**src/rtl/hash_msg_feeder.sv**
```systemverilog
// Buffers a host message and streams it byte by byte into a hash core, then
// captures the digest or reports a timeout.
module hash_msg_feeder #(
    parameter int DEPTH   = 16,
    parameter int GAP     = 1,
    parameter int TIMEOUT = 1024
) (
    input  logic        clk,
    input  logic        rst_n,
    input  logic        wr_valid,
    input  logic [7:0]  wr_data,
    output logic        wr_ready,
    input  logic        start,
    output logic        busy,
    output logic        done,
    output logic        err,
    output logic [31:0] digest_out,
    output logic        core_rst_n,
    output logic [7:0]  M,
    output logic        M_valid,
    output logic [63:0] input_length,
    input  logic        hash_ready,
    input  logic [31:0] digest
);

    localparam int            AW           = $clog2(DEPTH);
    localparam int            CW           = $clog2(DEPTH + 1);
    localparam logic [CW-1:0] DEPTH_C      = CW'(DEPTH);
    localparam logic [31:0]   CRST_LAST    = 32'd1;
    localparam logic [31:0]   GAP_LAST     = 32'(GAP - 1);
    localparam logic [31:0]   TIMEOUT_LAST = 32'(TIMEOUT - 1);

    typedef enum logic [2:0] {IDLE, CRST, SEND, GAPW, WAITH, FIN} state_t;

    state_t        state_q, state_d;
    logic [CW-1:0] count_q, count_d;
    logic [CW-1:0] idx_q, idx_d;
    logic [CW-1:0] len_q, len_d;
    logic [31:0]   timer_q, timer_d;
    logic          busy_q, busy_d;
    logic          done_q, done_d;
    logic          err_q, err_d;
    logic [31:0]   digest_q, digest_d;
    logic          core_rst_n_q, core_rst_n_d;
    logic [7:0]    m_q, m_d;
    logic          m_valid_q, m_valid_d;

    logic [7:0]    buf_mem [DEPTH];
    logic          wr_en;
    logic          start_ok;

    // start wins over a same-cycle write so the latched length never misses a byte.
    assign wr_ready = (state_q == IDLE) && (count_q < DEPTH_C) && !start;
    assign wr_en    = wr_valid && wr_ready;
    assign start_ok = (state_q == IDLE) && start && (count_q != '0);

    always_comb begin
        // NOTE: every variable gets a default first, so no branch leaves one unassigned and infers a latch.
        state_d  = state_q;
        count_d  = count_q;
        idx_d    = idx_q;
        len_d    = len_q;
        timer_d  = timer_q;
        err_d    = err_q;
        digest_d = digest_q;
        m_d      = m_q;

        if (wr_en) begin
            count_d = count_q + CW'(1);
        end

        case (state_q)
            IDLE: begin
                if (start_ok) begin
                    len_d   = count_q;
                    err_d   = 1'b0;
                    timer_d = '0;
                    state_d = CRST;
                end
            end
            CRST: begin
                if (timer_q == CRST_LAST) begin
                    idx_d   = '0;
                    timer_d = '0;
                    state_d = SEND;
                end else begin
                    timer_d = timer_q + 32'd1;
                end
            end
            SEND: begin
                timer_d = '0;
                state_d = GAPW;
            end
            GAPW: begin
                if (timer_q == GAP_LAST) begin
                    timer_d = '0;
                    if (idx_q == len_q - CW'(1)) begin
                        state_d = WAITH;
                    end else begin
                        idx_d   = idx_q + CW'(1);
                        state_d = SEND;
                    end
                end else begin
                    timer_d = timer_q + 32'd1;
                end
            end
            WAITH: begin
                // A result arriving on the final allowed cycle still counts as success.
                if (hash_ready) begin
                    digest_d = digest;
                    state_d  = FIN;
                end else if (timer_q == TIMEOUT_LAST) begin
                    err_d   = 1'b1;
                    state_d = FIN;
                end else begin
                    timer_d = timer_q + 32'd1;
                end
            end
            FIN: begin
                count_d = '0;
                state_d = IDLE;
            end
            default: state_d = IDLE;
        endcase

        // Core-facing strobes are registered from the next state so they line up with it.
        busy_d       = (state_d != IDLE);
        done_d       = (state_d == FIN);
        m_valid_d    = (state_d == SEND);
        core_rst_n_d = (state_d != CRST);
        if (state_d == SEND) begin
            m_d = buf_mem[idx_d[AW-1:0]];
        end
    end

    // NOTE: sequential state uses non-blocking assignments so every flop samples pre-edge values.
    always_ff @(posedge clk or negedge rst_n) begin
        if (!rst_n) begin
            state_q      <= IDLE;
            count_q      <= '0;
            idx_q        <= '0;
            len_q        <= '0;
            timer_q      <= '0;
            busy_q       <= 1'b0;
            done_q       <= 1'b0;
            err_q        <= 1'b0;
            digest_q     <= '0;
            core_rst_n_q <= 1'b0;
            m_q          <= '0;
            m_valid_q    <= 1'b0;
        end else begin
            state_q      <= state_d;
            count_q      <= count_d;
            idx_q        <= idx_d;
            len_q        <= len_d;
            timer_q      <= timer_d;
            busy_q       <= busy_d;
            done_q       <= done_d;
            err_q        <= err_d;
            digest_q     <= digest_d;
            core_rst_n_q <= core_rst_n_d;
            m_q          <= m_d;
            m_valid_q    <= m_valid_d;
        end
    end

    // NOTE: the buffer is left unreset; count bounds every read, so stale bytes are never sent.
    always_ff @(posedge clk) begin
        if (wr_en) begin
            buf_mem[count_q[AW-1:0]] <= wr_data;
        end
    end

    assign busy         = busy_q;
    assign done         = done_q;
    assign err          = err_q;
    assign digest_out   = digest_q;
    assign core_rst_n   = core_rst_n_q;
    assign M            = m_q;
    assign M_valid      = m_valid_q;
    assign input_length = 64'(len_q);

endmodule
```
**config.mk**
```make
export PLATFORM = ihp-sg13g2
export DESIGN_NAME = hash_msg_feeder
export DESIGN_NICKNAME = d
export VERILOG_FILES = /design/src/rtl/hash_msg_feeder.sv
export SDC_FILE = /design/constraint.sdc
export NUM_CORES = 1
export LEC_CHECK = 0
export ABC_AREA = 1
export BUFFER_PORTS_ARGS = -buffer_cell sg13g2_buf_2
export CAP_MARGIN = 40
export CORE_ASPECT_RATIO = 1.25
export CORE_MARGIN = 20
export CORE_UTILIZATION = 40
export DETAILED_ROUTE_END_ITERATION = 6
export HOLD_SLACK_MARGIN = 0.03
export SYNTH_ARGS = -nofsm -noshare
export SYNTH_HDL_FRONTEND = slang
export SYNTH_SLANG_ARGS = --single-unit
```
**constraint.sdc**
```tcl
create_clock -name clk -period 6 [get_ports clk]
set_input_delay 1.5 -clock clk [delete_from_list [all_inputs] [get_ports clk]]
set_output_delay 1.5 -clock clk [all_outputs]
set_load 0.1 [all_outputs]
```
**Yosys cells after proc, flatten, opt, wreduce, memory -nomap -nowiden**

Memories as Yosys holds them, arrays and structs flattened. A register that Yosys moved wholly into a read port is not among the register bits.
Cells that the tools add are included.

- Word-level logic and storage cells: 81
- Memories: 1
- RAM bits: 128
- Flip-flop bits (word level): 87
- Bits of input ports: 45
- Output and inout port bits: 110

Memories:

| memory | words | width | rd ports | clocked after memory_dff | wr ports | RTL line | text |
|---|---|---|---|---|---|---|---|
| buf_mem | 16 | 8 | 1 | 1 | 1 | 48 | `logic [7:0] buf_mem [DEPTH];` |

- Reduce and logical (&&, ||, !) cells: 20
- Mux-type cells: 25
- $add $sub $neg: 4
- Eq/ne operators: 18
- Magnitude comparators: 1

Operators with widths:

| cell | number |
|---|---|
| 32-bit two-way mux | 5 |
| 32-bit case mux with 5 select lines | 1 |
| 32-bit by 1-bit adder with 32-bit output (second input constant) | 1 |
| 32-bit by 1-bit == test with 1-bit output (second input constant) | 1 |
| 32-bit by 10-bit == test with 1-bit output (second input constant) | 1 |
| 32-bit logical NOT | 1 |
| 5-bit two-way mux | 5 |
| 3-bit two-way mux | 6 |
| 3-bit case mux with 5 select lines | 1 |
| 2-bit != test (second input constant) | 7 |
| 4-bit AND reduction | 3 |
| 5-bit by 1-bit adder with 5-bit output (second input constant) | 2 |
| 5-bit case mux with 2 select lines | 1 |
| 5-bit nonzero test | 2 |
| 3-bit by 2-bit == test with 1-bit output (second input constant) | 3 |
| 3-bit == test (second input constant) | 3 |
| 2-bit nonzero test | 3 |
| 5-bit == test | 1 |
| 1-bit logical AND | 5 |
| 5-bit < comparator (second input constant) | 1 |
| 1-bit two-way mux | 5 |
| 5-bit by 1-bit subtractor with 5-bit output (second input constant) | 1 |
| 2-bit AND reduction | 2 |
| 3-bit by 1-bit == test with 1-bit output (second input constant) | 1 |
| 5 further kinds | 6 |

**Depth between registers and ports, before layout**

Gate-level depths: netlist of run 1.

- Depth in word-level cells: 6
- Mapped depth: 21
- Depth with buffers taken out: 19

**Worst setup path after synthesis of run 1**

No wires, ideal clock.

- Kind: input -> output
- From: input start
- To: output wr_ready
- Arrival: 2.458 ns
- Buffers on the path: 0
- Stages on the path: 1
- Slack: 2.042 ns
- Required time: 4.500 ns
- Path through: nor3_1

- Word-level cells in the longest chain between the ends: 2

RTL lines:

| element | RTL line | text |
|---|---|---|
| start, declared | 13 | `input logic start,` |
| 1-bit logical NOT | 53 | `assign wr_ready = (state_q == IDLE) && (count_q < DEPTH_C) && !start;` |
| 1-bit logical AND | 53 |  |
| end, declared | 12 | `output logic wr_ready,` |

Every way passes these cells.

**Worst setup path after layout of run 1**

Same ends and word-level chain as after synthesis.

==> flow_summary.ini, run 1 <==
[run_status]
outcome = finished clean

[sta]
tightest_slew_ns = 0.3616
fin_crit_ns = 3.461
drv_slew = 0
finalSetupViolations = 0
period_share = 0.5768
drv_fanout = 0
hold_ws_ns = 0.2845
fmax_ghz = 0.2889
rsz0062_at_grt = false
finClkSkew_ns = 0.01075
max-slew-margin-rel = 0.8558
hold_viol_final = 0
setup_tns_ns = 0

[cells_and_area]
area_growth_pct = 17.33
final_cell_mix = nand2_1 (231), dfrbpq_1 (223), o21ai_1 (208), tiehi (128), buf_1 (109)
n_antenna_cell = 0
mostFrequentLayoutCell = nand2_1
nets = 1596
layout-drive-gt1-share = 0.09032

[cts]
cts_tree = built
clkSinkCount = 223
root_buffer = buf_8
hold_buffers = 0
clockBufferDepth = 3
post_cts_resized = 0
h-tree-depth = 2
post-cts-setup-buffer-count = 0
cts_buffers = 33
clk_pin_slew_ns = 0.03
worstSkewPairLatency_ns = 0.31

[synth]
syn_inst = 1259
netlist_area_mm2 = 0.01964
ys_dominant_reg_cell = dfrbpq_1
ys_seq_elements = 223
syn_avg_cell_area_um2 = 15.60
yosys_warnings = 1
synth.distinct_cells = 29
yosysSeqAreaShare = 0.5561

[global_routing]
grtUsageTotal = 0.07330
grt_first_pass_wirelength_um = 60130
grt_overflow = 0
grt_max_degree = 9
grt_pass1_vias = 9004
antenna_found_initial = 0

[floorplan]
coreArea_mm2 = 0.04784
die_w_um = 238.2
ios = 155
taps = 0
initial_core_util = 0.4106
die_y_um = 287.8
design.die.area_mm2 = 0.06855
rows = 64

[critical_path]
critPathRequiredTime_ns = 4.50
cp_slowest_cell = buf_2
cpMostUsedCell = buf_2
cp_max_fo = 2
worstSetupPathType = in -> out
crit_chain = buf_2 -> nor3_1 -> buf_2
path_buf_inv = 2
arrival_ns = 1.96
critPathLaunchType = input pin
end_kind = output pin
crit_family = buffers and inverters
cp_slowest_stage_delay_ns = 0.26

[placed_design]
dp_hpwl_um = 29850
place_congestion = 0.6102
port_buffers = 95

[detailed_routing]
vias = 8712
first_pass_iters = 5
drc = 0
viasPerCell = 5.621
drt_iter0_drc = 379
wl_per_cell_um = 24.61
drt_wl_total_um = 38150
ant_nets = 0

[power]
p_clk_frac = 0.354
ir_drop_mv = 2.297
powerDensity_mw_per_mm2 = 142.1
seqPwrFrac = 0.610
power.leakage_nw = 1663
power.internal_mw = 2.742
comb_power_share = 0.036
netSwitchingPower_mw = 0.5315
swShare = 0.1623

[worst_hold_path]
hp-class = reg -> reg

[run]
maxCapViolCount = 0
## sequential cells by signal (all words and copies together), names as in the netlist
| signal | flops |
|---|---|
| buf_mem | 128 |
| M | 8 |
| idx_q | 5 |
| M_valid | 1 |
| len_q | 5 |
| core_rst_n | 1 |
| digest_out | 32 |
| state_q | 3 |
| timer_q | 32 |
| done | 1 |
| err | 1 |
| count_q | 5 |
| busy | 1 |
## worst register-to-register path, stage delays in order (launching register included)
cell and delay, ns:
dfrbpq_1 0.17, inv_1 0.10, nand4_1 0.18, nor3_1 0.24
nand2_1 0.09, nor2_1 0.10, nand2_1 0.09, nor3_1 0.14
o21ai_1 0.16, nand2_1 0.09, buf_1 0.17, buf_1 0.21
buf_1 0.20, buf_1 0.18, buf_1 0.17, a21oi_1 0.10
o21ai_1 0.06, nand3_1 0.12, nand3_1 0.06, nand3_1 0.10
nand2_1 0.05
## area by class of cell
cell class / count / area, µm²
Multi-Input combinational cell: 801 / 7165
Fill cell: 2788 / 24790
Clock inverter: 1 / 5.443
Inverter: 100 / 546.1
Clock buffer: 33 / 1388
Tie cell: 187 / 1357
Sequential cell: 223 / 10920
Timing Repair Buffer: 205 / 1662
## worst paths after layout
kind,start,endpoint,slack (ns),depth (start not counted)
min in group asynchronous,rst_n,timer_q[14]$_DFFE_PN0P_,1.41,1
min reg2reg,buf_mem[3][7]$_DFFE_PP_,buf_mem[3][7]$_DFFE_PP_,0.28,2
max in group asynchronous,rst_n,M[4]$_DFFE_PN0P_,3.36,7
max reg2reg,timer_q[26]$_DFFE_PN0P_,M[3]$_DFFE_PN0P_,3.10,20
max,start,wr_ready,2.54,3
min,buf_mem[3][7]$_DFFE_PP_,buf_mem[3][7]$_DFFE_PP_,0.28,2
## cell families after synthesis
kind of cell              count (synthesis)  share of synthesized area
other                                     2                  0.0007389
and+or+nand+nor                         499                     0.2063
DFF                                     223                     0.5561
buffers and inverters                   233                    0.07842
muxes                                    32                    0.02956
AOI/OAI and AO/OA                       258                     0.1200
xor gates and xnor gates                 12                   0.008867
## routing by layer
metal	track usage	vias to the layer above	wire length, µm
Metal5	0	-	0
Metal4	0.002772	0	1027
Metal3	0.1151	118	16840
Metal2	0.1837	3957	20280
Metal1	-	4637	-
## cell usage after synthesis, types with 3 or more instances
cell type	instances	area, µm²
a21o_1	3	38.10
nor3_1	18	163.3
nand2_1	231	1677
mux2_1	32	580.6
nand4_1	8	87.09
o21ai_1	208	1887
a21oi_1	44	399.2
nor3_2	5	81.65
nand2_2	3	32.66
inv_1	99	538.9
xnor2_1	12	174.2
buf_2	3	27.22
nand3_1	84	762.0
nor4_1	4	43.55
buf_1	128	929.0
nor2_1	91	660.4
dfrbpq_1	223	10920
a22oi_1	3	32.55
nand3b_1	11	139.7
nand2b_1	39	353.8
## power groups by stage
stage	sequential [mW]	combinational [mW]	clock, mW
floorplan	2.01	0.0961	0
global placement	2.01	0.116	0
detailed placement	2.01	0.116	0
CTS	2.00	0.116	1.17
global route	2.00	0.127	1.22
finish	2.00	0.119	1.16
## per-stage QoR
| step | instance area, µm² | setup WS [ns] | utilization | total power, mW | cells |
|---|---|---|---|---|---|
| floorplan | 20990 | 2.042 | - | 2.109 | 1444 |
| global placement | 21650 | 2.546 | 0.4526 | 2.129 | 1516 |
| detailed placement | 21650 | 2.541 | 0.4526 | 2.129 | 1516 |
| CTS | 23050 | 2.537 | 0.4818 | 3.282 | 1550 |
| global route | 23050 | 2.522 | 0.4818 | 3.343 | 1550 |
| finish | 23050 | 2.539 | 0.4818 | 3.275 | 1550 |
(Power assumes the default switching activity.)
==> inputs of run 2 (changes only) <==
--- a/config.mk
+++ b/config.mk
@@ -5,7 +5,7 @@
 export SDC_FILE = /design/constraint.sdc
 export NUM_CORES = 1
 export LEC_CHECK = 0
-export ABC_AREA = 1
+export ABC_AREA = 0
 export BUFFER_PORTS_ARGS = -buffer_cell sg13g2_buf_2
 export CAP_MARGIN = 40
 export CORE_ASPECT_RATIO = 1.25
==> constraint.sdc (replaced) <==
create_clock -name clk -period 3.3 [get_ports clk]
set_input_delay 0.825 -clock clk [delete_from_list [all_inputs] [get_ports clk]]
set_output_delay 0.825 -clock clk [all_outputs]
set_load 0.1 [all_outputs]
==> flow_summary.ini, run 2 <==
[critical_path]
cp_slowest_cell = nand4_1
worstReg2RegEnd = M[4]$_DFFE_PN0P_
path_buf_inv = 3
cp_max_fo = 8
crit_path_start = timer_q[28]$_DFFE_PN0P_
rrSetupSlack_ns = 0.65
worstSetupPathType = reg -> reg
end_kind = flip-flop
cpMostUsedCell = nand2b_1
arrival_ns = 2.84
worst_r2r_startpoint = timer_q[28]$_DFFE_PN0P_
cp.depth = 12
critPathRequiredTime_ns = 3.48
cp_slowest_stage_delay_ns = 0.41
crit_chain = nor4_1 -> nand4_1 -> or4_1 -> nand2_1 -> mux2_1 -> inv_1 -> buf_2 -> buf_1 -> mux4_1 -> nand2b_1 -> a22oi_1 -> nand2b_1
critPathLaunchType = flip-flop
crit_end = M[4]$_DFFE_PN0P_
r2r_cells = 12
crit_family = simple AND/OR/NAND/NOR gates

[sta]
max-slew-margin-rel = 0.7443
finClkSkew_ns = 0.005464
drv_slew = 0
period_share = 0.8040
hold_viol_final = 0
finalSetupViolations = 0
fmax_ghz = 0.3769
tightest_slew_ns = 0.6411
fin_crit_ns = 2.653
rsz0062_at_grt = false
setup_tns_ns = 0
drv_fanout = 0

[power]
ir_drop_mv = 4.945
powerDensity_mw_per_mm2 = 253.8
power_mw = 5.974
power.leakage_nw = 1817

[detailed_routing]
drc = 0
wl_metal2_um = 21530
wl_metal3_um = 17940
top_layer = Metal4
viasPerCell = 6.087
first_pass_iters = 4
metal4_length_um = 850
drt_wl_total_um = 40310
wl_per_cell_um = 30.70
drt_iter0_drc = 356
ant_nets = 0
vias = 7992

[cells_and_area]
area_growth_pct = 14.18
final_cell_mix = dfrbpq_1 (223), mux2_1 (188), tiehi (128), buf_2 (97), buf_1 (91)
layout-drive-gt1-share = 0.1028
n_antenna_cell = 0
largest_reg_flops = 128
mostFrequentLayoutCell = dfrbpq_1
post-route-util = 0.4659
nets = 1359

[cts]
clkSinkCount = 223
cts_tree = built
worstSkewPairLatency_ns = 0.30
hold_buffers = 0
post_cts_resized = 0
post-cts-setup-buffer-count = 0
h-tree-depth = 2
clk_pin_slew_ns = 0.03
cts_buffers = 33
clockBufferDepth = 3
root_buffer = buf_8

[synth]
yosys.area.top_type = dfrbpq_1
yosys_warnings = 1
synthTopCellsByCount = dfrbpq_1 (223), mux2_1 (188), buf_1 (134)
ys_seq_elements = 223
synthTopCellsByArea = dfrbpq_1 (53%), mux2_1 (17%), buf_1 (4.7%)
synth_top_area_share = 0.5298
yosysSeqAreaShare = 0.5298
syn_avg_cell_area_um2 = 19.32
synth.distinct_cells = 36
ys_dominant_reg_cell = dfrbpq_1
syn_inst = 1067
synth.most_common_cell = dfrbpq_1
netlist_area_mm2 = 0.02062

[global_routing]
antenna_found_initial = 0
grtUsageTotal = 0.07289
grt_max_degree = 9
grt_first_pass_wirelength_um = 60470
grt_overflow = 0
grt_pass1_vias = 8275

[run]
maxCapViolCount = 0

[floorplan]
rows = 66
die_w_um = 243.1
coreArea_mm2 = 0.05053
design.die.area_mm2 = 0.07142
die_y_um = 293.8
taps = 0
initial_core_util = 0.4080
ios = 155

[worst_hold_path]
whs_path_depth = 2
hp-class = reg -> reg

[run_status]
outcome = finished clean

[placed_design]
dp_hpwl_um = 31500
place_congestion = 0.4930
port_buffers = 95
[run 2: area by class of cell]
type                       instances  area, µm²
clock buffer                      33       1388
timing repair buffer             188       1540
tie                              187       1357
fill                            2896      26990
clock inverter                     1      5.443
inverter                          39      214.1
sequential                       223      10920
multi-input combinational        642       8112
[run 2: worst min-delay path by stage]
stage | end | slack [ns] | from
5_1_grt | err$_DFFE_PN0P_ | 0.31 | err$_DFFE_PN0P_
3_3_place_gp | err$_DFFE_PN0P_ | 0.28 | err$_DFFE_PN0P_
4_1_cts | err$_DFFE_PN0P_ | 0.30 | err$_DFFE_PN0P_
2_1_floorplan | timer_q[31]$_DFFE_PN0P_ | 0.27 | timer_q[31]$_DFFE_PN0P_
6_report | err$_DFFE_PN0P_ | 0.29 | err$_DFFE_PN0P_
3_5_place_dp | err$_DFFE_PN0P_ | 0.29 | err$_DFFE_PN0P_
[run 2: report_power, final]
part           internal (mW)  switching (mW)
Combinational         0.0345           0.196
Sequential              3.64         0.00749
Clock                   1.34           0.757
Total                   5.01           0.960
[run 2: cell families (layout without fill, tap and decap cells)]
| logic type | after synthesis | in the layout | share of synthesized area |
|---|---|---|---|
| AND/OR/NAND/NOR | 287 | 287 | 0.1252 |
| buffers and inverters | 200 | 261 | 0.07656 |
| AO/OA/AOI/OAI | 141 | 141 | 0.06791 |
| flip-flops | 223 | 223 | 0.5298 |
| other | 2 | 187 | 0.0007040 |
| multiplexers | 202 | 202 | 0.1913 |
| XOR/XNOR | 12 | 12 | 0.008448 |
[run 2: per-stage QoR]
step,cells,worst slack [ns],hold slack (ns),instance area [µm²]
finish,1313,0.6467,0.2933,23540
detailed placement,1279,0.6460,0.2860,22150
global route,1313,0.4430,0.3070,23540
floorplan,1252,0.6259,0.2747,21970
global placement,1279,0.6782,0.2806,22150
CTS,1313,0.6345,0.2951,23540
[run 2: per-layer routing]
layer | track usage | vias up
Metal1 | - | 4158
Metal2 | 0.1791 | 3718
Metal3 | 0.1173 | 116
Metal4 | 0.001583 | 0
Metal5 | 0 | -
[run 2: worst register-to-register path, stage delays in order, from the launching register on]
cell and delay (ns):
dfrbpq_1 0.22, nor4_1 0.28, nand4_1 0.41, or4_1 0.40, nand2_1 0.08, mux2_1 0.19
inv_1 0.16, buf_2 0.19, buf_1 0.15, mux4_1 0.24, nand2b_1 0.06, a22oi_1 0.08
nand2b_1 0.08
